The PDK used here is ASAP7 with modified .lib files: the timing, capacitance and power values were changed, while the .lef, .gds and wire RC files are unchanged. All results below are for the modified .lib, and differ from what the original PDK gives.

<file path="src/rtl/sdram_bist.sv">
// sdram_bist: LFSR write/read-back self-test driving an SDRAM controller user port.
// Define SDRAM_BIST_ERRINJ_EN to add err_inj, which corrupts the first written word of a run.
//   state  | meaning
//   IDLE   | waiting for start after reset
//   WFILL  | waiting for write-FIFO room, then pushing one burst
//   WCMD   | write command offered until accepted
//   RCMD   | read command offered until accepted
//   RDRAIN | popping and checking one burst of read data
//   DONE   | results held until the next start
module sdram_bist #(
    parameter int unsigned BURST_LEN  = 8,
    parameter logic [24:0] ADDR_START = 25'h0000000,
    parameter logic [24:0] ADDR_END   = 25'h00000FF,
    parameter logic [15:0] SEED       = 16'hACE1
) (
    input  logic        clk,
    input  logic        rst_n,
    input  logic        start,
`ifdef SDRAM_BIST_ERRINJ_EN
    input  logic        err_inj,
`endif
    output logic        busy,
    output logic        done,
    output logic        pass,
    output logic [15:0] err_cnt,
    output logic [24:0] first_err_adr,
    output logic        cmd_en,
    output logic        cmd_wr_rd,
    input  logic        cmd_av,
    output logic [9:0]  cmd_len,
    output logic [24:0] cmd_adr,
    input  logic [9:0]  wr_remain_space,
    output logic        wr_en,
    output logic [15:0] wr_data,
    output logic [1:0]  wr_mask,
    input  logic        rd_av,
    output logic        rd_en,
    input  logic [15:0] rd_data
);

    typedef enum logic [2:0] {IDLE, WFILL, WCMD, RCMD, RDRAIN, DONE} state_t;

    localparam logic [8:0]  BL_W    = 9'(BURST_LEN);
    localparam logic [9:0]  CMD_LEN = 10'(BURST_LEN);
    localparam logic [25:0] END_X   = {1'b0, ADDR_END};

    state_t      state, state_n;
    logic [24:0] adr, adr_n;
    logic [25:0] adr_inc;
    logic [8:0]  wcnt;
    logic [15:0] lfsr, lfsr_step, wr_word, err_cnt_n;
    logic        last_burst, accept, start_ok, push, pop_issue, pop_cmp, mismatch;
    logic        cmd_n, reload;

`ifdef SDRAM_BIST_ERRINJ_EN
    logic        inj;
    assign wr_word = lfsr ^ {15'b0, inj};
`else
    assign wr_word = lfsr;
`endif

    assign wr_mask    = 2'b00;
    assign lfsr_step  = {lfsr[14:0], lfsr[15] ^ lfsr[13] ^ lfsr[12] ^ lfsr[10]};
    assign adr_inc    = {1'b0, adr} + 26'(BURST_LEN);
    assign last_burst = adr_inc > END_X;
    assign accept     = cmd_en && cmd_av;
    assign start_ok   = start && ((state == IDLE) || (state == DONE));
    assign push       = (state == WFILL) && (wcnt < BL_W) &&
                        ((wcnt != 9'd0) || (wr_remain_space >= CMD_LEN));
    // rd_en is registered, so pop at most every other cycle: rd_av seen while idle
    // guarantees the FIFO still holds a word when the pop lands.
    assign pop_issue  = (state == RDRAIN) && (wcnt < BL_W) && rd_av && !rd_en;
    assign pop_cmp    = (state == RDRAIN) && rd_en;
    assign mismatch   = pop_cmp && (rd_data != lfsr);
    assign err_cnt_n  = (mismatch && (err_cnt != 16'hFFFF)) ? err_cnt + 16'd1 : err_cnt;
    assign reload     = (state == WCMD) && accept && last_burst;
    assign cmd_n      = (state_n == WCMD) || (state_n == RCMD);

    always_ff @(posedge clk or negedge rst_n) begin
        if (!rst_n) state <= IDLE;
        else        state <= state_n;
    end

    always_comb begin
        state_n = state;
        adr_n   = adr;
        case (state)
            IDLE, DONE: begin
                if (start) begin
                    state_n = WFILL;
                    adr_n   = ADDR_START;
                end
            end
            WFILL: begin
                if (wcnt == BL_W) state_n = WCMD;
            end
            WCMD: begin
                if (accept) begin
                    if (last_burst) begin
                        state_n = RCMD;
                        adr_n   = ADDR_START;
                    end else begin
                        state_n = WFILL;
                        adr_n   = adr_inc[24:0];
                    end
                end
            end
            RCMD: begin
                if (accept) state_n = RDRAIN;
            end
            RDRAIN: begin
                if (pop_cmp && (wcnt == BL_W)) begin
                    if (last_burst) begin
                        state_n = DONE;
                    end else begin
                        state_n = RCMD;
                        adr_n   = adr_inc[24:0];
                    end
                end
            end
            default: state_n = IDLE;
        endcase
    end

    always_ff @(posedge clk or negedge rst_n) begin
        if (!rst_n) begin
            adr           <= '0;
            wcnt          <= '0;
            lfsr          <= SEED;
            busy          <= 1'b0;
            done          <= 1'b0;
            pass          <= 1'b0;
            err_cnt       <= '0;
            first_err_adr <= '0;
            cmd_en        <= 1'b0;
            cmd_wr_rd     <= 1'b0;
            cmd_len       <= '0;
            cmd_adr       <= '0;
            wr_en         <= 1'b0;
            wr_data       <= '0;
            rd_en         <= 1'b0;
`ifdef SDRAM_BIST_ERRINJ_EN
            inj           <= 1'b0;
`endif
        end else begin
            adr       <= adr_n;
            busy      <= (state_n != IDLE) && (state_n != DONE);
            done      <= (state_n == DONE);
            pass      <= (state_n == DONE) && (err_cnt_n == 16'd0);
            cmd_en    <= cmd_n;
            cmd_wr_rd <= (state_n == RCMD);
            cmd_len   <= cmd_n ? CMD_LEN : '0;
            cmd_adr   <= cmd_n ? adr_n : '0;
            wr_en     <= push;
            rd_en     <= pop_issue;
            err_cnt   <= err_cnt_n;
            if (mismatch && (err_cnt == 16'd0))
                first_err_adr <= adr + 25'(wcnt - 9'd1);
            if ((state_n != state) && ((state_n == WFILL) || (state_n == RDRAIN)))
                wcnt <= '0;
            else if (push || pop_issue)
                wcnt <= wcnt + 9'd1;
            if (push) wr_data <= wr_word;
            if (start_ok || reload)
                lfsr <= SEED;
            else if (push || pop_cmp)
                lfsr <= lfsr_step;
            if (start_ok) begin
                err_cnt       <= '0;
                first_err_adr <= '0;
            end
`ifdef SDRAM_BIST_ERRINJ_EN
            if (start_ok)  inj <= err_inj;
            else if (push) inj <= 1'b0;
`endif
        end
    end

endmodule

</file>
<file path="config.mk">
export PLATFORM = asap7
export DESIGN_NAME = sdram_bist
export DESIGN_NICKNAME = d
export VERILOG_FILES = /design/src/rtl/sdram_bist.sv
export SDC_FILE = /design/constraint.sdc
export NUM_CORES = 1
export LEC_CHECK = 0
export BC_NLDM_LIB_FILES = /design/modified/asap7sc7p5t_AO_RVT_FF_nldm_211120.lib /design/modified/asap7sc7p5t_INVBUF_RVT_FF_nldm_220122.lib /design/modified/asap7sc7p5t_OA_RVT_FF_nldm_211120.lib /design/modified/asap7sc7p5t_SIMPLE_RVT_FF_nldm_211120.lib /design/modified/asap7sc7p5t_SEQ_RVT_FF_nldm_220123.lib
export BUFFER_PORTS_ARGS = -buffer_cell BUFx3_ASAP7_75t_R
export CAP_MARGIN = 0
export CORE_ASPECT_RATIO = 0.8
export CORE_MARGIN = 1
export CORE_UTILIZATION = 45
export CORNER = BC
export DETAILED_ROUTE_END_ITERATION = 10
export HOLD_SLACK_MARGIN = 5.0
export PLACE_DENSITY = 0.75
export SLEW_MARGIN = 20
export SYNTH_ARGS = -nofsm -noshare
export SYNTH_HDL_FRONTEND = slang
export SYNTH_SLANG_ARGS = --single-unit
</file>
<file path="constraint.sdc">
# times in ps, capacitances in fF
create_clock -name clk -period 290 [get_ports clk]
set_input_delay 0 -clock clk [delete_from_list [all_inputs] [get_ports clk]]
set_output_delay 0 -clock clk [all_outputs]
set_load 1 [all_outputs]
</file>
<file path="asap7_excerpts/config.mk">
# Excerpt of asap7/config.mk
# A value set with ?= is a default, which the design's own settings replace.
export DONT_USE_CELLS          = *x1p*_ASAP7* *xp*_ASAP7*
export DONT_USE_CELLS          += SDF* ICG*
export PLACE_DENSITY ?= 0.60
export MIN_ROUTING_LAYER       ?= M2
export MIN_CLK_ROUTING_LAYER   ?= M4
export MAX_ROUTING_LAYER       ?= M7
</file>
<file path="asap7_excerpts/tech.lef">
# Excerpt of asap7/lef/asap7_tech_1x_201209.lef
LAYER M2
  TYPE ROUTING ;
  DIRECTION HORIZONTAL ;
  WIDTH 0.018 ;
  PITCH 0.045 0.036 ;
END M2
LAYER M3
  TYPE ROUTING ;
  DIRECTION VERTICAL ;
  PITCH 0.036 ;
  WIDTH 0.018 ;
END M3
LAYER M4
  TYPE ROUTING ;
  DIRECTION HORIZONTAL ;
  PITCH 0.048 ;
  WIDTH 0.024 ;
END M4
LAYER M5
  TYPE ROUTING ;
  DIRECTION VERTICAL ;
  PITCH 0.048 ;
  WIDTH 0.024 ;
END M5
LAYER M6
  TYPE ROUTING ;
  DIRECTION HORIZONTAL ;
  PITCH 0.064 ;
  WIDTH 0.032 ;
END M6
LAYER M7
  TYPE ROUTING ;
  DIRECTION VERTICAL ;
  PITCH 0.064 ;
  WIDTH 0.032 ;
  TYPE ROUTING ;
  DIRECTION VERTICAL ;
END M7
# Excerpt of asap7/lef/asap7sc7p5t_28_R_1x_220121a.lef
SITE asap7sc7p5t
  CLASS CORE ;
  SIZE 0.054 BY 0.270 ;
END asap7sc7p5t
</file>
<file path="asap7_excerpts/setRC.tcl">
# Excerpt of asap7/setRC.tcl
# Resistance in kohm and capacitance in fF, per um of wire. Final timing uses extracted values instead.
set_layer_rc -layer M2 -resistance 4.62311E-02 -capacitance 1.84542E-01
set_layer_rc -layer M3 -resistance 3.63251E-02 -capacitance 1.53955E-01
set_layer_rc -layer M4 -resistance 2.03083E-02 -capacitance 1.89434E-01
set_layer_rc -layer M5 -resistance 1.93005E-02 -capacitance 1.71593E-01
set_layer_rc -layer M6 -resistance 1.18619E-02 -capacitance 1.76146E-01
set_layer_rc -layer M7 -resistance 1.25311E-02 -capacitance 1.47030E-01
set_wire_rc -signal -resistance 3.23151E-02 -capacitance 1.73323E-01
set_wire_rc -clock -resistance 5.13971E-02 -capacitance 1.44549E-01
</file>
<file path="asap7_excerpts/modified/cells.lib">
/* Modified .lib (not the original ASAP7 values) */
/* Excerpt of the modified library that the flow read. Cells: for some kinds of gate, the type with
   the most instances after synthesis of the first run. Some cells of the worst setup path after
   layout of the first run are included. Delay tables are given for some arcs of that path, cut to
   the rows and columns near its slews and loads. Where several tables fit an arc's edges, the
   slowest sets its delay; tables that set no delay on this path are left out. The other tables are
   samples, cut to their first index points. All files have the units and conditions of the first.
   Other cells, attributes and tables are omitted. */
/* /design/modified/asap7sc7p5t_AO_RVT_FF_nldm_211120.lib (modified) */
library (asap7sc7p5t_AO_RVT_FF_nldm_211120) {
  delay_model : table_lookup;
  capacitive_load_unit (1,ff);
  leakage_power_unit : "1pW";
  time_unit : "1ps";
  voltage_unit : "1V";
  input_threshold_pct_fall : 50;
  input_threshold_pct_rise : 50;
  nom_voltage : 0.77;
  output_threshold_pct_fall : 50;
  output_threshold_pct_rise : 50;
  slew_lower_threshold_pct_fall : 10;
  slew_lower_threshold_pct_rise : 10;
  slew_upper_threshold_pct_fall : 90;
  slew_upper_threshold_pct_rise : 90;
  lu_table_template (delay_template_7x7_x1) {
    variable_1 : input_net_transition;
    variable_2 : total_output_net_capacitance;
  }
  cell (AO21x1_ASAP7_75t_R) {
    area : 0.08748;
    leakage_power () {
      value : 44.2882;
    }
    pin (Y) {
      direction : output;
      function : "(A1 * A2) + (B)";
      max_capacitance : 46.08;
      timing () {
        related_pin : "A1";
        timing_sense : positive_unate;
        timing_type : combinational;
        cell_rise (delay_template_7x7_x1) {
          index_1 ("5, 10");
          index_2 ("0.72, 1.44");
          values ( \
            "8.73691, 10.3487", \
            "9.35901, 10.9734" \
          );
        }
      }
    }
    pin (A1) {
      direction : input;
      capacitance : 0.520807;
    }
    pin (A2) {
      direction : input;
      capacitance : 0.532705;
    }
    pin (B) {
      direction : input;
      capacitance : 0.532949;
    }
  }
}
/* /design/modified/asap7sc7p5t_INVBUF_RVT_FF_nldm_220122.lib (modified) */
library (asap7sc7p5t_INVBUF_RVT_FF_nldm_211120) {
  lu_table_template (delay_template_7x7_x1) {
    variable_1 : input_net_transition;
    variable_2 : total_output_net_capacitance;
  }
  power_lut_template (power_template_7x7_x1) {
    variable_1 : input_transition_time;
    variable_2 : total_output_net_capacitance;
  }
  cell (BUFx2_ASAP7_75t_R) {
    area : 0.0729;
    leakage_power () {
      value : 84.3692;
    }
    pin (Y) {
      direction : output;
      function : "A";
      max_capacitance : 92.16;
      timing () {
        related_pin : "A";
        timing_sense : positive_unate;
        timing_type : combinational;
        cell_rise (delay_template_7x7_x1) {
          index_1 ("5, 10");
          index_2 ("1.44, 2.88");
          values ( \
            "11.678, 13.7827", \
            "13.0813, 15.1805" \
          );
        }
      }
      internal_power () {
        related_pin : "A";
        rise_power (power_template_7x7_x1) {
          index_1 ("5, 10, 20");
          index_2 ("1.44, 2.88, 5.76");
          values ( \
            "0.263609, 0.275639, 0.288407", \
            "0.255719, 0.266194, 0.278349", \
            "0.249019, 0.256338, 0.262849" \
          );
        }
      }
    }
    pin (A) {
      direction : input;
      capacitance : 0.461634;
    }
  }
  cell (INVx1_ASAP7_75t_R) {
    area : 0.04374;
    leakage_power () {
      value : 21.2005;
    }
    pin (Y) {
      direction : output;
      function : "!A";
      max_capacitance : 46.08;
      timing () {
        related_pin : "A";
        timing_sense : negative_unate;
        timing_type : combinational;
        cell_fall (delay_template_7x7_x1) {
          index_1 ("80, 160");
          index_2 ("0.72, 1.44, 2.88");
          values ( \
            "9.517, 13.5505, 19.6972", \
            "11.5159, 16.896, 25.1436" \
          );
        }
      }
    }
    pin (A) {
      direction : input;
      capacitance : 0.594833;
    }
  }
}
/* /design/modified/asap7sc7p5t_OA_RVT_FF_nldm_211120.lib (modified) */
library (asap7sc7p5t_OA_RVT_FF_nldm_211120) {
  lu_table_template (delay_template_7x7_x1) {
    variable_1 : input_net_transition;
    variable_2 : total_output_net_capacitance;
  }
  cell (OA211x2_ASAP7_75t_R) {
    area : 0.11664;
    pin (Y) {
      direction : output;
      function : "(A1 * B * C) + (A2 * B * C)";
      max_capacitance : 92.16;
      timing () {
        related_pin : "B";
        timing_sense : positive_unate;
        timing_type : combinational;
        when : "(A1 * !A2 * C)";
        cell_rise (delay_template_7x7_x1) {
          index_1 ("5, 10, 20");
          index_2 ("1.44, 2.88");
          values ( \
            "14.1896, 16.2299", \
            "14.9133, 16.953", \
            "16.4293, 18.4693" \
          );
        }
      }
    }
    pin (A1) {
      direction : input;
      capacitance : 0.465403;
    }
    pin (A2) {
      direction : input;
      capacitance : 0.49056;
    }
    pin (B) {
      direction : input;
      capacitance : 0.375835;
    }
    pin (C) {
      direction : input;
      capacitance : 0.384644;
    }
  }
  cell (OA21x2_ASAP7_75t_R) {
    area : 0.10206;
    leakage_power () {
      value : 79.3233;
    }
    pin (Y) {
      direction : output;
      function : "(A1 * B) + (A2 * B)";
      max_capacitance : 92.16;
    }
    pin (A1) {
      direction : input;
      capacitance : 0.531787;
    }
    pin (A2) {
      direction : input;
      capacitance : 0.557701;
    }
    pin (B) {
      direction : input;
      capacitance : 0.547236;
    }
  }
}
/* /design/modified/asap7sc7p5t_SIMPLE_RVT_FF_nldm_211120.lib (modified) */
library (asap7sc7p5t_SIMPLE_RVT_FF_nldm_250407) {
  lu_table_template (delay_template_7x7) {
    variable_1 : input_net_transition;
    variable_2 : total_output_net_capacitance;
  }
  power_lut_template (power_template_7x7) {
    variable_1 : input_transition_time;
    variable_2 : total_output_net_capacitance;
  }
  cell (AND3x1_ASAP7_75t_R) {
    area : 0.08748;
    cell_leakage_power : 58.6789;
    leakage_power () {
      value : 58.6789;
    }
    pin (Y) {
      direction : output;
      function : "(A * B * C)";
      max_capacitance : 46.08;
    }
    pin (A) {
      direction : input;
      capacitance : 0.476925;
    }
    pin (B) {
      direction : input;
      capacitance : 0.447086;
    }
    pin (C) {
      direction : input;
      capacitance : 0.471154;
    }
  }
  cell (AND4x1_ASAP7_75t_R) {
    area : 0.10206;
    pin (Y) {
      direction : output;
      function : "(A * B * C * D)";
      max_capacitance : 46.08;
      timing () {
        related_pin : "C";
        timing_sense : positive_unate;
        timing_type : combinational;
        cell_rise (delay_template_7x7) {
          index_1 ("10, 20, 40");
          index_2 ("11.52, 23.04");
          values ( \
            "42.369, 66.3256", \
            "43.5026, 67.4566", \
            "45.5524, 69.5034" \
          );
        }
      }
    }
    pin (A) {
      direction : input;
      capacitance : 0.480041;
    }
    pin (B) {
      direction : input;
      capacitance : 0.448117;
    }
    pin (C) {
      direction : input;
      capacitance : 0.446841;
    }
    pin (D) {
      direction : input;
      capacitance : 0.459941;
    }
  }
  cell (MAJx2_ASAP7_75t_R) {
    area : 0.13122;
    cell_leakage_power : 75.4583;
    leakage_power () {
      value : 75.4583;
    }
    pin (Y) {
      direction : output;
      function : "(A * B) + (A * C) + (B * C)";
      max_capacitance : 92.16;
      timing () {
        related_pin : "A";
        timing_sense : positive_unate;
        timing_type : combinational;
        cell_rise (delay_template_7x7) {
          index_1 ("5, 10, 20");
          index_2 ("1.44, 2.88");
          values ( \
            "10.2149, 11.7953", \
            "11.1027, 12.6807", \
            "12.8589, 14.4322" \
          );
        }
      }
    }
    pin (A) {
      direction : input;
      capacitance : 0.475264;
    }
    pin (B) {
      direction : input;
      capacitance : 0.900504;
    }
    pin (C) {
      direction : input;
      capacitance : 0.775483;
    }
  }
  cell (NAND2x1_ASAP7_75t_R) {
    area : 0.08748;
    cell_leakage_power : 55.4973;
    leakage_power () {
      value : 55.4973;
    }
    pin (Y) {
      direction : output;
      function : "(!A) + (!B)";
      max_capacitance : 46.08;
    }
    pin (A) {
      direction : input;
      capacitance : 0.744496;
    }
    pin (B) {
      direction : input;
      capacitance : 0.745579;
    }
  }
  cell (NAND3x1_ASAP7_75t_R) {
    area : 0.16038;
    pin (Y) {
      direction : output;
      function : "(!A) + (!B) + (!C)";
      max_capacitance : 46.08;
      timing () {
        related_pin : "C";
        timing_sense : negative_unate;
        timing_type : combinational;
        cell_rise (delay_template_7x7) {
          index_1 ("5, 10");
          index_2 ("0.72, 1.44, 2.88");
          values ( \
            "6.42091, 7.62882, 9.97277", \
            "7.37624, 8.58952, 10.9469" \
          );
        }
      }
    }
    pin (A) {
      direction : input;
      capacitance : 0.980269;
    }
    pin (B) {
      direction : input;
      capacitance : 0.953552;
    }
    pin (C) {
      direction : input;
      capacitance : 0.920053;
    }
  }
  cell (NOR2x1_ASAP7_75t_R) {
    area : 0.08748;
    cell_leakage_power : 28.8999;
    leakage_power () {
      value : 28.8999;
    }
    pin (Y) {
      direction : output;
      function : "(!A * !B)";
      max_capacitance : 46.08;
      timing () {
        related_pin : "A";
        timing_sense : negative_unate;
        timing_type : combinational;
        cell_rise (delay_template_7x7) {
          index_1 ("5, 10, 20");
          index_2 ("0.72, 1.44, 2.88");
          values ( \
            "6.10934, 7.81028, 11.1371", \
            "7.20671, 8.96194, 12.3054", \
            "8.62048, 10.7132, 14.4283" \
          );
        }
      }
    }
    pin (A) {
      direction : input;
      capacitance : 0.740819;
    }
    pin (B) {
      direction : input;
      capacitance : 0.750849;
    }
  }
  cell (OR3x1_ASAP7_75t_R) {
    area : 0.08748;
    cell_leakage_power : 35.6753;
    leakage_power () {
      value : 35.6753;
    }
    pin (Y) {
      direction : output;
      function : "(A) + (B) + (C)";
      max_capacitance : 46.08;
    }
    pin (A) {
      direction : input;
      capacitance : 0.53603;
    }
    pin (B) {
      direction : input;
      capacitance : 0.502813;
    }
    pin (C) {
      direction : input;
      capacitance : 0.52994;
    }
  }
  cell (OR5x1_ASAP7_75t_R) {
    area : 0.11664;
    pin (Y) {
      direction : output;
      function : "(A) + (B) + (C) + (D) + (E)";
      max_capacitance : 46.08;
      timing () {
        related_pin : "D";
        timing_sense : positive_unate;
        timing_type : combinational;
        cell_fall (delay_template_7x7) {
          index_1 ("5, 10, 20");
          index_2 ("0.72, 1.44");
          values ( \
            "20.7803, 22.9074", \
            "21.4057, 23.534", \
            "22.5134, 24.6417" \
          );
        }
      }
    }
    pin (A) {
      direction : input;
      capacitance : 0.465219;
    }
    pin (B) {
      direction : input;
      capacitance : 0.428432;
    }
    pin (C) {
      direction : input;
      capacitance : 0.426789;
    }
    pin (D) {
      direction : input;
      capacitance : 0.427122;
    }
    pin (E) {
      direction : input;
      capacitance : 0.460552;
    }
  }
  cell (TIEHIx1_ASAP7_75t_R) {
    area : 0.04374;
    cell_leakage_power : 0.778361;
    leakage_power () {
      value : 0.778361;
    }
    pin (H) {
      direction : output;
      function : "1";
    }
  }
  cell (XNOR2x2_ASAP7_75t_R) {
    area : 0.16038;
    cell_leakage_power : 80.2698;
    leakage_power () {
      value : 80.2698;
    }
    pin (Y) {
      direction : output;
      function : "(A * B) + (!A * !B)";
      max_capacitance : 92.16;
      timing () {
        related_pin : "A";
        timing_sense : non_unate;
        timing_type : combinational;
        cell_rise (delay_template_7x7) {
          index_1 ("5, 10");
          index_2 ("1.44, 2.88, 5.76");
          values ( \
            "10.7824, 11.9614, 14.0782", \
            "11.3832, 12.565, 14.6797" \
          );
        }
      }
      internal_power () {
        related_pin : "B";
        rise_power (power_template_7x7) {
          index_1 ("5, 10");
          index_2 ("1.44, 2.88");
          values ( \
            "2.11408, 2.14744", \
            "2.09388, 2.12525" \
          );
        }
      }
    }
    pin (A) {
      direction : input;
      capacitance : 0.822502;
    }
    pin (B) {
      direction : input;
      capacitance : 0.770898;
    }
  }
}
/* /design/modified/asap7sc7p5t_SEQ_RVT_FF_nldm_220123.lib (modified) */
library (asap7sc7p5t_SEQ_RVT_FF_nldm_220123) {
  lu_table_template (delay_template_7x7) {
    variable_1 : input_net_transition;
    variable_2 : total_output_net_capacitance;
  }
  power_lut_template (passive_power_template_7x1) {
    variable_1 : input_transition_time;
  }
  cell (DFFASRHQNx1_ASAP7_75t_R) {
    area : 0.37908;
    leakage_power () {
      value : 116.309;
    }
    pin (QN) {
      direction : output;
      function : "IQN";
      max_capacitance : 46.08;
      timing () {
        related_pin : "CLK";
        timing_sense : non_unate;
        timing_type : rising_edge;
        cell_rise (delay_template_7x7) {
          index_1 ("5, 10");
          index_2 ("5.76, 11.52, 23.04");
          values ( \
            "47.0261, 60.855, 86.7132", \
            "48.3079, 62.1679, 87.9707" \
          );
        }
      }
    }
    pin (CLK) {
      direction : input;
      capacitance : 0.488057;
      internal_power () {
        when : "(!D * !RESETN * !SETN * !QN)";
        rise_power (passive_power_template_7x1) {
          index_1 ("5, 10");
          values ( \
            "0.525165, 0.517566" \
          );
        }
      }
    }
    pin (D) {
      direction : input;
      capacitance : 0.604726;
    }
    pin (RESETN) {
      direction : input;
      capacitance : 0.778822;
    }
    pin (SETN) {
      direction : input;
      capacitance : 1.12953;
    }
    ff (IQN,IQNN) {
      clear : "!SETN";
      clocked_on : "CLK";
      next_state : "!D";
      preset : "!RESETN";
    }
  }
}
</file>
The following results are with the modified .lib, not the original.
## Cells and area after synthesis of the first run, for the excerpt's cell types

Instances and area:

| library cell | number | area (um2) |
|---|---|---|
| DFFASRHQNx1 | 141 | 53.450 |
| INVx1 | 133 | 5.817 |
| BUFx2 | 83 | 6.051 |
| AND3x1 | 62 | 5.424 |
| NAND2x1 | 62 | 5.424 |
| NOR2x1 | 58 | 5.074 |
| XNOR2x2 | 55 | 8.821 |
| AO21x1 | 52 | 4.549 |
| OR3x1 | 45 | 3.937 |
| OA21x2 | 44 | 4.491 |
| AND4x1 | 20 | 2.041 |
| OA211x2 | 16 | 1.866 |
| NAND3x1 | 6 | 0.962 |
| OR5x1 | 6 | 0.700 |
| MAJx2 | 2 | 0.262 |
| TIEHIx1 | 1 | 0.044 |
| types not in the excerpt (23) | 197 | 24.261 |
| total | 983 | 133.174 |

## Slew, load and delay along the final worst setup path of the first run

Extracted parasitics: loads include the wires, and delays are computed at the effective capacitance, not at the whole load.

| launch | value |
|---|---|
| path type | register to register |
| clock arrival at the launching flip-flop | 51.0 ps |

Arc by arc:

| library cell | arc | edges | wire delay to the input (ps) | input transition (ps) | fanout | output load (fF) | cell delay (ps) |
|---|---|---|---|---|---|---|---|
| DFFASRHQNx1 | CLK to QN | rise to rise | 0.0 | 9.9 | 8 | 6.10 | 48.9 |
| AND4x1 | C to Y | rise to rise | 0.5 | 39.4 | 22 | 15.98 | 53.0 |
| INVx1 | A to Y | rise to fall | 3.1 | 83.5 | 1 | 1.32 | 12.9 |
| OR5x1 | D to Y | fall to fall | 0.3 | 17.9 | 1 | 0.74 | 22.3 |
| BUFx2 | A to Y | fall to fall | 0.1 | 7.5 | 1 | 1.18 | 12.5 |
| NAND3x1 | C to Y | fall to rise | 0.2 | 5.8 | 1 | 0.59 | 6.4 |
| BUFx2 | A to Y | rise to rise | 0.0 | 7.9 | 2 | 1.32 | 12.3 |
| BUFx3 | A to Y | rise to rise | 0.1 | 6.6 | 16 | 10.71 | 18.3 |
| NAND2x1 | B to Y | rise to fall | 1.1 | 24.2 | 19 | 13.77 | 20.2 |
| NAND2x1 | B to Y | fall to rise | 2.8 | 42.6 | 1 | 0.61 | 7.7 |
| OA211x2 | B to Y | rise to rise | 0.1 | 8.3 | 1 | 0.65 | 13.5 |

| end of the path | value |
|---|---|
| arrival | 287.3 ps |
| required time | 328.9 ps |
| path slack | 41.6 ps |

The following results are with the modified .lib, not the original.
==> impl_metrics.csv, run 1 <==
group,metric,value,unit
run_status,run_status,"complete, no violations",
clock_tree,cts_buffers,17,
sta,setup_viol,0,
clock_tree,cts_buffer_depth,2,
finish,n_fill_cell,1504,
clock_tree,cts-root-buf,"BUFx4",
synth,synth.distinct_cells,39,
worst_setup_path,cp.arrival,287,ps
finish,final-instance-count-excl-fill,1369,
routing,route.detailed.drc,0,
worst_setup_path,end_kind,"flop",
placed_design,pre_cts_slack,48.0,ps
finish,num_antenna_cells,0,
pwr,p_leak,64.0,nW
sta,hold_viol_final,0,
synth,ys_ff_latch,141,
sta,post-route-min-period,248,ps
synth,seq_area_frac_synth,40.1,%
sta,slew_headroom,58.0,%
synth,syn_area,133,um^2
pwr,swShare,28.8,%
clock_tree,cts_tree,"built",
run,drv_cap,0,
worst_setup_path,start_kind,"flop",
pwr,p_sw,1.58,mW
synth,yosysTopAreaCellShare,40.1,%
sta,fmax,4030,MHz
grt,grt_overflow,0,
floorplan,floorplan.rows,56,
pwr,combPwrFrac,58.9,%
grt,grt_pass1_wl,4.36,mm
synth,syn_area_per_cell,0.135,um^2
routing,wl_per_cell,2.00,um
clock_tree,cts_resized,0,
pwr,p_clk_share,15.3,%
clock_tree,clkSinkCount,141,
grt,grt_max_degree,42,
placed_design,dpl_cell_area,150,um^2
pwr,p_seq_share,25.8,%
synth,synthCells,983,
sta,setup_slack,41.6,ps
clock_tree,htree_levels,4,
finish,drive_above_1_share,32.6,%
finish,finalNetCount,1276,
routing,wl,2.74,mm
grt,globalRouteTotalUtil,9.06,%
sta,slew_violations,0,
finish,most-common-layout-cells,"144 x BUFx3, 141 x DFFASRHQNx1, 141 x TIEHIx1",
finish,post-route-util,54.3,%
finish,multi_input_area,67.4,um^2
worst_setup_path,worstPathMaxFanout,22,
routing,dr.first_iter.drc_count,335,
routing,firstDrtPassIters,4,
floorplan,die_w,21.2,um
worst_setup_path,critPathKind,"reg2reg",
sta,setup_tns,0,ps
pwr,pwr_density_cell,35000,nW/um^2
floorplan,core_area,290,um^2
pwr,p_int,3.92,mW
sta,fin_skew,3.95,ps
synth,synth_area_leaders,"DFFASRHQNx1 40%, XNOR2x2 6.6%, BUFx2 4.5%",
routing,viasPerCell,6.97,
synth,yosysTopAreaCell,"DFFASRHQNx1",
floorplan,die_y,17.4,um
finish,final_common_cell,"BUFx3",
clock_tree,path_clk_slew,12,ps
floorplan,start_util,45.9,%
finish,final_area,158,um^2
clock_tree,insertion_delay,52,ps
placed_design,globalplace.congestion,0.583,
synth,ys.flop_type,"DFFASRHQNx1",
sta,timing.final.crit_share,85.6,%
sta,worst_slew_pin_slew,134,ps
finish,area_growth,18.3,%
floorplan,dieArea,369,um^2
hold_path,hold_path_class,"in2async",
sta,rsz0062_at_grt,"no",
routing,vias,9537,
grt,grt_pass1_vias,8627,
synth,async_flop_share,100,%
placed_design,io_buffers,117,
placed_design,dp_hpwl,2.04,mm
pwr,ir_drop,11.0,mV
worst_setup_path,critPathRequiredTime,329,ps
synth,ys_warn_count,1,
placed_design,placed_cells,1307,
routing,final_antenna_net_count,0,
finish,seq_area,53.5,um^2
floorplan,top_level_ports,132,
==> power by group through the flow <==
stage	Combinational, mW	Sequential, mW	Clock [mW]
6_report	3.24	1.42	0.840
5_1_grt	3.36	1.43	0.871
4_1_cts	3.24	1.42	0.848
3_5_place_dp	3.21	1.44	0
3_3_place_gp	3.18	1.44	0
2_1_floorplan	2.95	1.39	0
==> cell type report <==
type / count / share of cell area (%)
tap: 112 / 2.07
inverter: 133 / 3.69
clock inverter: 10 / 0.592
timing repair buffer: 178 / 9.76
tie: 152 / 4.22
sequential: 141 / 33.9
multi-input combinational: 621 / 42.8
clock buffer: 22 / 2.91
==> synthesized netlist by cell type, types with 2 or more instances <==
| master | n |
|---|---|
| OA211x2 | 16 |
| INVx1 | 133 |
| OAI21x1 | 31 |
| AO31x2 | 2 |
| BUFx3 | 2 |
| OAI22x1 | 6 |
| XNOR2x2 | 55 |
| OR4x1 | 17 |
| AO21x1 | 52 |
| AO32x1 | 3 |
| AND4x1 | 20 |
| AND5x1 | 11 |
| MAJx2 | 2 |
| AO211x2 | 2 |
| DFFASRHQNx1 | 141 |
| AND2x2 | 29 |
| OA22x2 | 4 |
| BUFx2 | 83 |
| AO22x1 | 4 |
| NAND2x1 | 62 |
| AOI21x1 | 16 |
| OR2x2 | 19 |
| OR5x1 | 6 |
| AOI211x1 | 6 |
| NOR3x1 | 3 |
| OA21x2 | 44 |
| XOR2x2 | 25 |
| OR3x1 | 45 |
| AO221x1 | 7 |
| AND3x1 | 62 |
| NAND3x1 | 6 |
| AOI22x1 | 5 |
| NOR2x1 | 58 |
==> stage by stage <==
stage / total power, mW / hold WS, ps
after global placement: 4.62 / 21.3
final: 5.51 / 10.2
after detailed placement: 4.65 / 21.7
after CTS: 5.51 / 7.14
after floorplan: 4.33 / -21.7
after global routing: 5.66 / 8.99
==> final timing paths <==
path | startpoint | end | slack [ps] | depth (start not counted)
setup / recovery | wcnt[2]$_DFFE_PN0P_ | lfsr[12]$_DFFE_PN0P_ | 42 | 10
hold / removal | rst_n | wr_data[7]$_DFFE_PN0P_ | 10 | 7
setup reg to reg | wcnt[2]$_DFFE_PN0P_ | lfsr[12]$_DFFE_PN0P_ | 42 | 10
hold reg to reg | first_err_adr[12]$_DFFE_PN0P_ | first_err_adr[12]$_DFFE_PN0P_ | 30 | 1
max in group asynchronous | rst_n | lfsr[11]$_DFFE_PN1P_ | 202 | 7
min in group clk | rd_av | rd_en$_DFF_PN0_ | 10 | 8
==> flip-flops by register name, indices dropped and copies added (netlist names), 2 cells and up <==
register	count
wr_data	16
wcnt	9
lfsr	16
first_err_adr	25
adr	25
state	2
err_cnt	16
cmd_adr	25
==> metal layers <==
layer	global-route usage (%)	vias to the layer above	wire, um	part of all wire, %
M3	16.7	579	1270	46
M5	2.08	0	70	2.6
M2	23.2	5248	1120	41
M1	-	3616	-	-
M7	0	-	0	0
M6	0	0	0	0
M4	2.70	94	283	10
==> worst max-delay path, cell delays in order (launching register included) <==
cell	delay [ps]
DFFASRHQNx1	49
AND4x1	53
INVx1	13
OR5x1	22
BUFx2	13
NAND3x1	6
BUFx2	12
BUFx3	18
NAND2x1	20
NAND2x1	8
OA211x2	14
==> what timing repair did <==
| action | 4_1_cts | 5_1_grt |
|---|---|---|
| setup buffers | 0 | 0 |
| hold buffers | 30 | 0 |
| endpoints found under the setup margin | 0 | 0 |
| hold endpoints to repair | 186 | 0 |
==> cell families (layout without fill, tap and decap cells) <==
family,count (synthesis),in the layout,share of synthesized area (%)
buffers and inverters,219,343,9.15
adder cells (fa/ha/maj),3,3,0.350
AND/OR/NAND/NOR,340,340,23.8
AO/OA/AOI/OAI,198,198,16.9
XOR/XNOR,80,80,9.63
flip-flops,141,141,40.1
other,2,152,0.0657
Note: power is estimated with default switching activity, not from simulation.
==> run 2, diff against run 1 <==
CORE_UTILIZATION = 50   (was 45)
PLACE_DENSITY = 0.81   (was 0.75)
The following results are with the modified .lib, not the original.
==> impl_metrics.csv, run 2 (synthesized netlist as in run 1, its figures left out) <==
group,metric,value,unit
placed_design,globalplace.congestion,0.581,
floorplan,core_area,260,um^2
finish,seq_area,53.5,um^2
floorplan,die_y,16.6,um
sta,fin_skew,4.64,ps
hold_path,hold_path_class,"in2reg",
clock_tree,cts_tree,"built",
floorplan,die_w,20.2,um
routing,wl_per_cell,2.01,um
sta,setup_tns,0,ps
sta,post-route-min-period,251,ps
clock_tree,htree_levels,4,
clock_tree,post-cts-setup-buffers,0,
pwr,ir_drop,12.1,mV
pwr,pwr_density_cell,34800,nW/um^2
pwr,p_sw,1.59,mW
floorplan,start_util,51.1,%
routing,route.detailed.drc,0,
clock_tree,cts_resized,0,
finish,num_antenna_cells,0,
finish,drive_above_1_share,32.5,%
run,drv_cap,0,
worst_setup_path,critPathRequiredTime,328,ps
finish,area_growth,18.1,%
grt,grt_overflow,0,
routing,wl,2.74,mm
clock_tree,path_clk_slew,11,ps
finish,final_common_cell,"BUFx3",
placed_design,io_buffers,117,
finish,multi_input_area,67.4,um^2
finish,final_area,157,um^2
placed_design,placed_cells,1299,
routing,vias,9791,
grt,grt_pass1_vias,8620,
routing,viasPerCell,7.20,
routing,dr.first_iter.drc_count,266,
worst_setup_path,worstPathMaxFanout,15,
pwr,p_int,3.88,mW
sta,slew_headroom,36.2,%
worst_setup_path,start_kind,"flop",
placed_design,pre_cts_slack,43.2,ps
finish,final-instance-count-excl-fill,1360,
worst_setup_path,cp.arrival,289,ps
routing,firstDrtPassIters,4,
worst_setup_path,end_kind,"flop",
finish,finalNetCount,1273,
floorplan,dieArea,336,um^2
grt,grt_pass1_wl,4.34,mm
placed_design,dp_hpwl,2.01,mm
clock_tree,clkSinkCount,141,
sta,timing.final.crit_share,86.7,%
sta,fmax,3980,MHz
floorplan,floorplan.rows,53,
clock_tree,cts-root-buf,"BUFx4",
finish,most-common-layout-cells,"144 x BUFx3, 141 x DFFASRHQNx1, 141 x TIEHIx1",
pwr,p_leak,63.1,nW
worst_setup_path,reg2reg_slack,39,ps
pwr,swShare,29.1,%
grt,globalRouteTotalUtil,9.83,%
clock_tree,insertion_delay,53,ps
sta,setup_viol,0,
grt,grt_max_degree,63,
placed_design,dpl_cell_area,149,um^2
sta,setup_slack,38.5,ps
sta,hold_viol_final,0,
sta,rsz0062_at_grt,"no",
pwr,p_clk_share,14.9,%
clock_tree,cts_buffer_depth,2,
clock_tree,cts_buffers,17,
run_status,run_status,"complete, no violations",
sta,worst_slew_pin_slew,204,ps
finish,n_fill_cell,1312,
pwr,fin_total_pwr,5.47,mW
worst_setup_path,critPathKind,"reg2reg",
pwr,combPwrFrac,59.0,%
finish,reg_top3,"adr (25), cmd_adr (25), first_err_adr (25)",
routing,final_antenna_net_count,0,
floorplan,top_level_ports,132,
sta,slew_violations,0,
pwr,p_seq_share,26.0,%
==> run 2: final cells by class <==
type	instances	area share, %
inverters	133	3.70
repair buffers	175	9.54
clock buffers	20	2.64
multi-input cells	621	42.9
well taps	106	1.97
clock inverters	12	1.05
tie cells	152	4.23
flip-flops and latches	141	34.0
==> run 2: path summary, 6_finish.rpt <==
path                                                     from                       endpoint  cells after the start
worst max-delay path                         adr[6]$_DFF_PN0_            wcnt[2]$_DFFE_PN0P_                     10
worst min-delay path                                   cmd_av          cmd_adr[17]$_DFF_PN0_                      8
worst max register to register               adr[6]$_DFF_PN0_            wcnt[2]$_DFFE_PN0P_                     10
worst min register to register  first_err_adr[13]$_DFFE_PN0P_  first_err_adr[13]$_DFFE_PN0P_                      1
max in group asynchronous                               rst_n            lfsr[6]$_DFFE_PN1P_                      7
min in group asynchronous                               rst_n            lfsr[7]$_DFFE_PN1P_                      7
==> run 2: power by group through the flow <==
stage | sequential, mW | clock, mW | combinational, mW
6_report | 1.42 | 0.817 | 3.23
5_1_grt | 1.43 | 0.844 | 3.33
4_1_cts | 1.42 | 0.822 | 3.22
3_5_place_dp | 1.44 | 0 | 3.19
3_3_place_gp | 1.44 | 0 | 3.16
2_1_floorplan | 1.39 | 0 | 2.95
==> run 2: critical path, stage by stage, from the launching register on <==
cell and delay, ps:
DFFASRHQNx1 48, OR5x1 31, OR3x1 27, OR5x1 23
AO21x1 10, AND5x2 19, OR2x2 16, NAND3x1 22
OR3x1 11, AOI22x1 16, NOR2x1 10
==> run 2: through the flow <==
stage	utilization, %	hold slack, ps
floorplan	-	-21.7
global placement	57.3	21.5
CTS	60.4	5.25
finish	60.4	7.69
global route	60.4	6.67
detailed placement	57.3	21.6
==> run 2: routing by layer <==
metal	wire [um]	up-vias	track usage, %
M4	334	93	3.26
M5	78	0	2.24
M1	-	3611	-
M2	1040	5374	24.6
M7	0	-	0
M6	0	0	0
M3	1290	713	18.3
==> run 2: what timing repair did <==
item                       4_1_cts  5_1_grt
hold endpoints to repair       179        0
hold buffers                    29        0
setup endpoints to repair        0        0
==> run 3, diff against run 2 <==
clock period = 300 ps   (was 290 ps; I/O delays follow)
The following results are with the modified .lib, not the original.
==> impl_metrics.csv, run 3 (synthesized netlist as in run 1, its figures left out) <==
group,metric,value,unit
floorplan,top_level_ports,132,
routing,wl_per_cell,1.99,um
floorplan,die_w,20.2,um
sta,fmax,3880,MHz
finish,num_antenna_cells,0,
finish,finalNetCount,1267,
routing,route.detailed.drc,0,
grt,grt_pass1_vias,8722,
finish,most-common-layout-cells,"141 x DFFASRHQNx1, 141 x TIEHIx1, 135 x BUFx3",
hold_path,hold_depth,7,
routing,vias,9559,
floorplan,start_util,51.1,%
routing,viasPerCell,7.07,
hold_path,hold_path_class,"in2reg",
placed_design,globalplace.congestion,0.586,
grt,grt_overflow,0,
worst_setup_path,critPathRequiredTime,339,ps
floorplan,die_y,16.6,um
finish,drive_above_1_share,32.1,%
sta,fin_skew,5.19,ps
finish,final_area,157,um^2
clock_tree,path_clk_slew,10,ps
clock_tree,htree_levels,4,
worst_setup_path,r2r_cells,10,
routing,final_antenna_net_count,0,
clock_tree,cts_buffers,17,
floorplan,dieArea,336,um^2
pwr,fin_total_pwr,5.32,mW
grt,globalRouteTotalUtil,9.77,%
finish,post-route-util,60.2,%
clock_tree,cts_buffer_depth,2,
worst_setup_path,start_kind,"flop",
worst_setup_path,worstPathMaxFanout,15,
sta,slew_headroom,29.1,%
placed_design,dpl_cell_area,149,um^2
placed_design,io_buffers,117,
clock_tree,cts-root-buf,"BUFx4",
routing,firstDrtPassIters,4,
sta,slew_violations,0,
sta,worst_slew_pin_slew,227,ps
pwr,pwr_density_cell,33900,nW/um^2
sta,timing.final.crit_share,85.9,%
floorplan,floorplan.rows,53,
grt,grt_max_degree,64,
finish,final-instance-count-excl-fill,1353,
finish,reg_top3,"adr (25), cmd_adr (25), first_err_adr (25)",
sta,setup_tns,0,ps
clock_tree,cts_resized,0,
finish,area_growth,17.7,%
clock_tree,cts_tree,"built",
clock_tree,insertion_delay,54,ps
clock_tree,post-cts-setup-buffers,0,
placed_design,dp_hpwl,1.99,mm
worst_setup_path,critPathKind,"reg2reg",
routing,dr.first_iter.drc_count,276,
run,drv_cap,0,
sta,hold_viol_final,0,
sta,setup_viol,0,
run_status,run_status,"complete, no violations",
pwr,p_leak,63.1,nW
grt,grt_pass1_wl,4.29,mm
sta,rsz0062_at_grt,"no",
sta,post-route-min-period,258,ps
worst_setup_path,cp.arrival,296,ps
pwr,ir_drop,10.6,mV
clock_tree,cts_hold_buf,30,
routing,wl,2.69,mm
worst_setup_path,end_kind,"flop",
clock_tree,clkSinkCount,141,
floorplan,core_area,260,um^2
placed_design,placed_cells,1292,
==> run 3: cell types whose count changed in the layout (fill, tap and decap cells not counted), sizes merged <==
cell / before / now
BUF: 195 / 191
CKINVDC: 2 / 0
INV: 143 / 142
==> run 3: metrics by stage <==
step	hold WS [ps]	setup WS (ps)
2_1_floorplan	-21.7	74.7
3_3_place_gp	21.4	54.5
3_5_place_dp	21.2	51.1
4_1_cts	6.21	45.9
5_1_grt	6.13	36.7
6_report	7.04	42.2
==> run 3: routing by layer <==
layer / vias to the layer above / global-route usage, % / wire [um]
M2: 5173 / 24.0 / 1000
M7: - / 0 / 0
M5: 0 / 2.58 / 70
M6: 0 / 0 / 0
M1: 3597 / - / -
M4: 94 / 3.24 / 352
M3: 695 / 18.3 / 1270
==> run 3: area by class of cell <==
type | instances | area [um^2]
multi-input cells | 621 | 67.4
tie cells | 152 | 6.65
well taps | 106 | 3.09
fillers | 1348 | 104
inverters | 133 | 5.82
flip-flops and latches | 141 | 53.5
repair buffers | 169 | 14.6
clock buffers | 22 | 4.80
clock inverters | 9 | 0.860
==> run 3: path summary, 6_finish.rpt <==
path,from,end,slack [ps]
max reg2reg,adr[4]$_DFF_PN0_,wcnt[1]$_DFFE_PN0P_,42
min reg2reg,first_err_adr[15]$_DFFE_PN0P_,first_err_adr[15]$_DFFE_PN0P_,30
max,adr[4]$_DFF_PN0_,wcnt[1]$_DFFE_PN0P_,42
min in group asynchronous,rst_n,lfsr[0]$_DFFE_PN1P_,10
min,cmd_av,state[0]$_DFF_PN0_,7
max in group asynchronous,rst_n,lfsr[5]$_DFFE_PN1P_,179
==> run 3: worst max-delay path: stages (launching register included) <==
cell	delay (ps)
DFFASRHQNx1	52
OR5x1	30
OR3x1	27
OR5x1	24
AO21x1	10
AND5x2	19
OR2x2	16
NAND3x1	22
OR3x1	12
AOI22x1	16
NOR2x1	10
==> run 3: power breakdown <==
group	switching, mW	leakage (nW)	internal (mW)
logic	1.07	49.0	2.03
registers	0.148	9.17	1.24
clock network	0.292	4.94	0.542
total	1.51	63.1	3.81
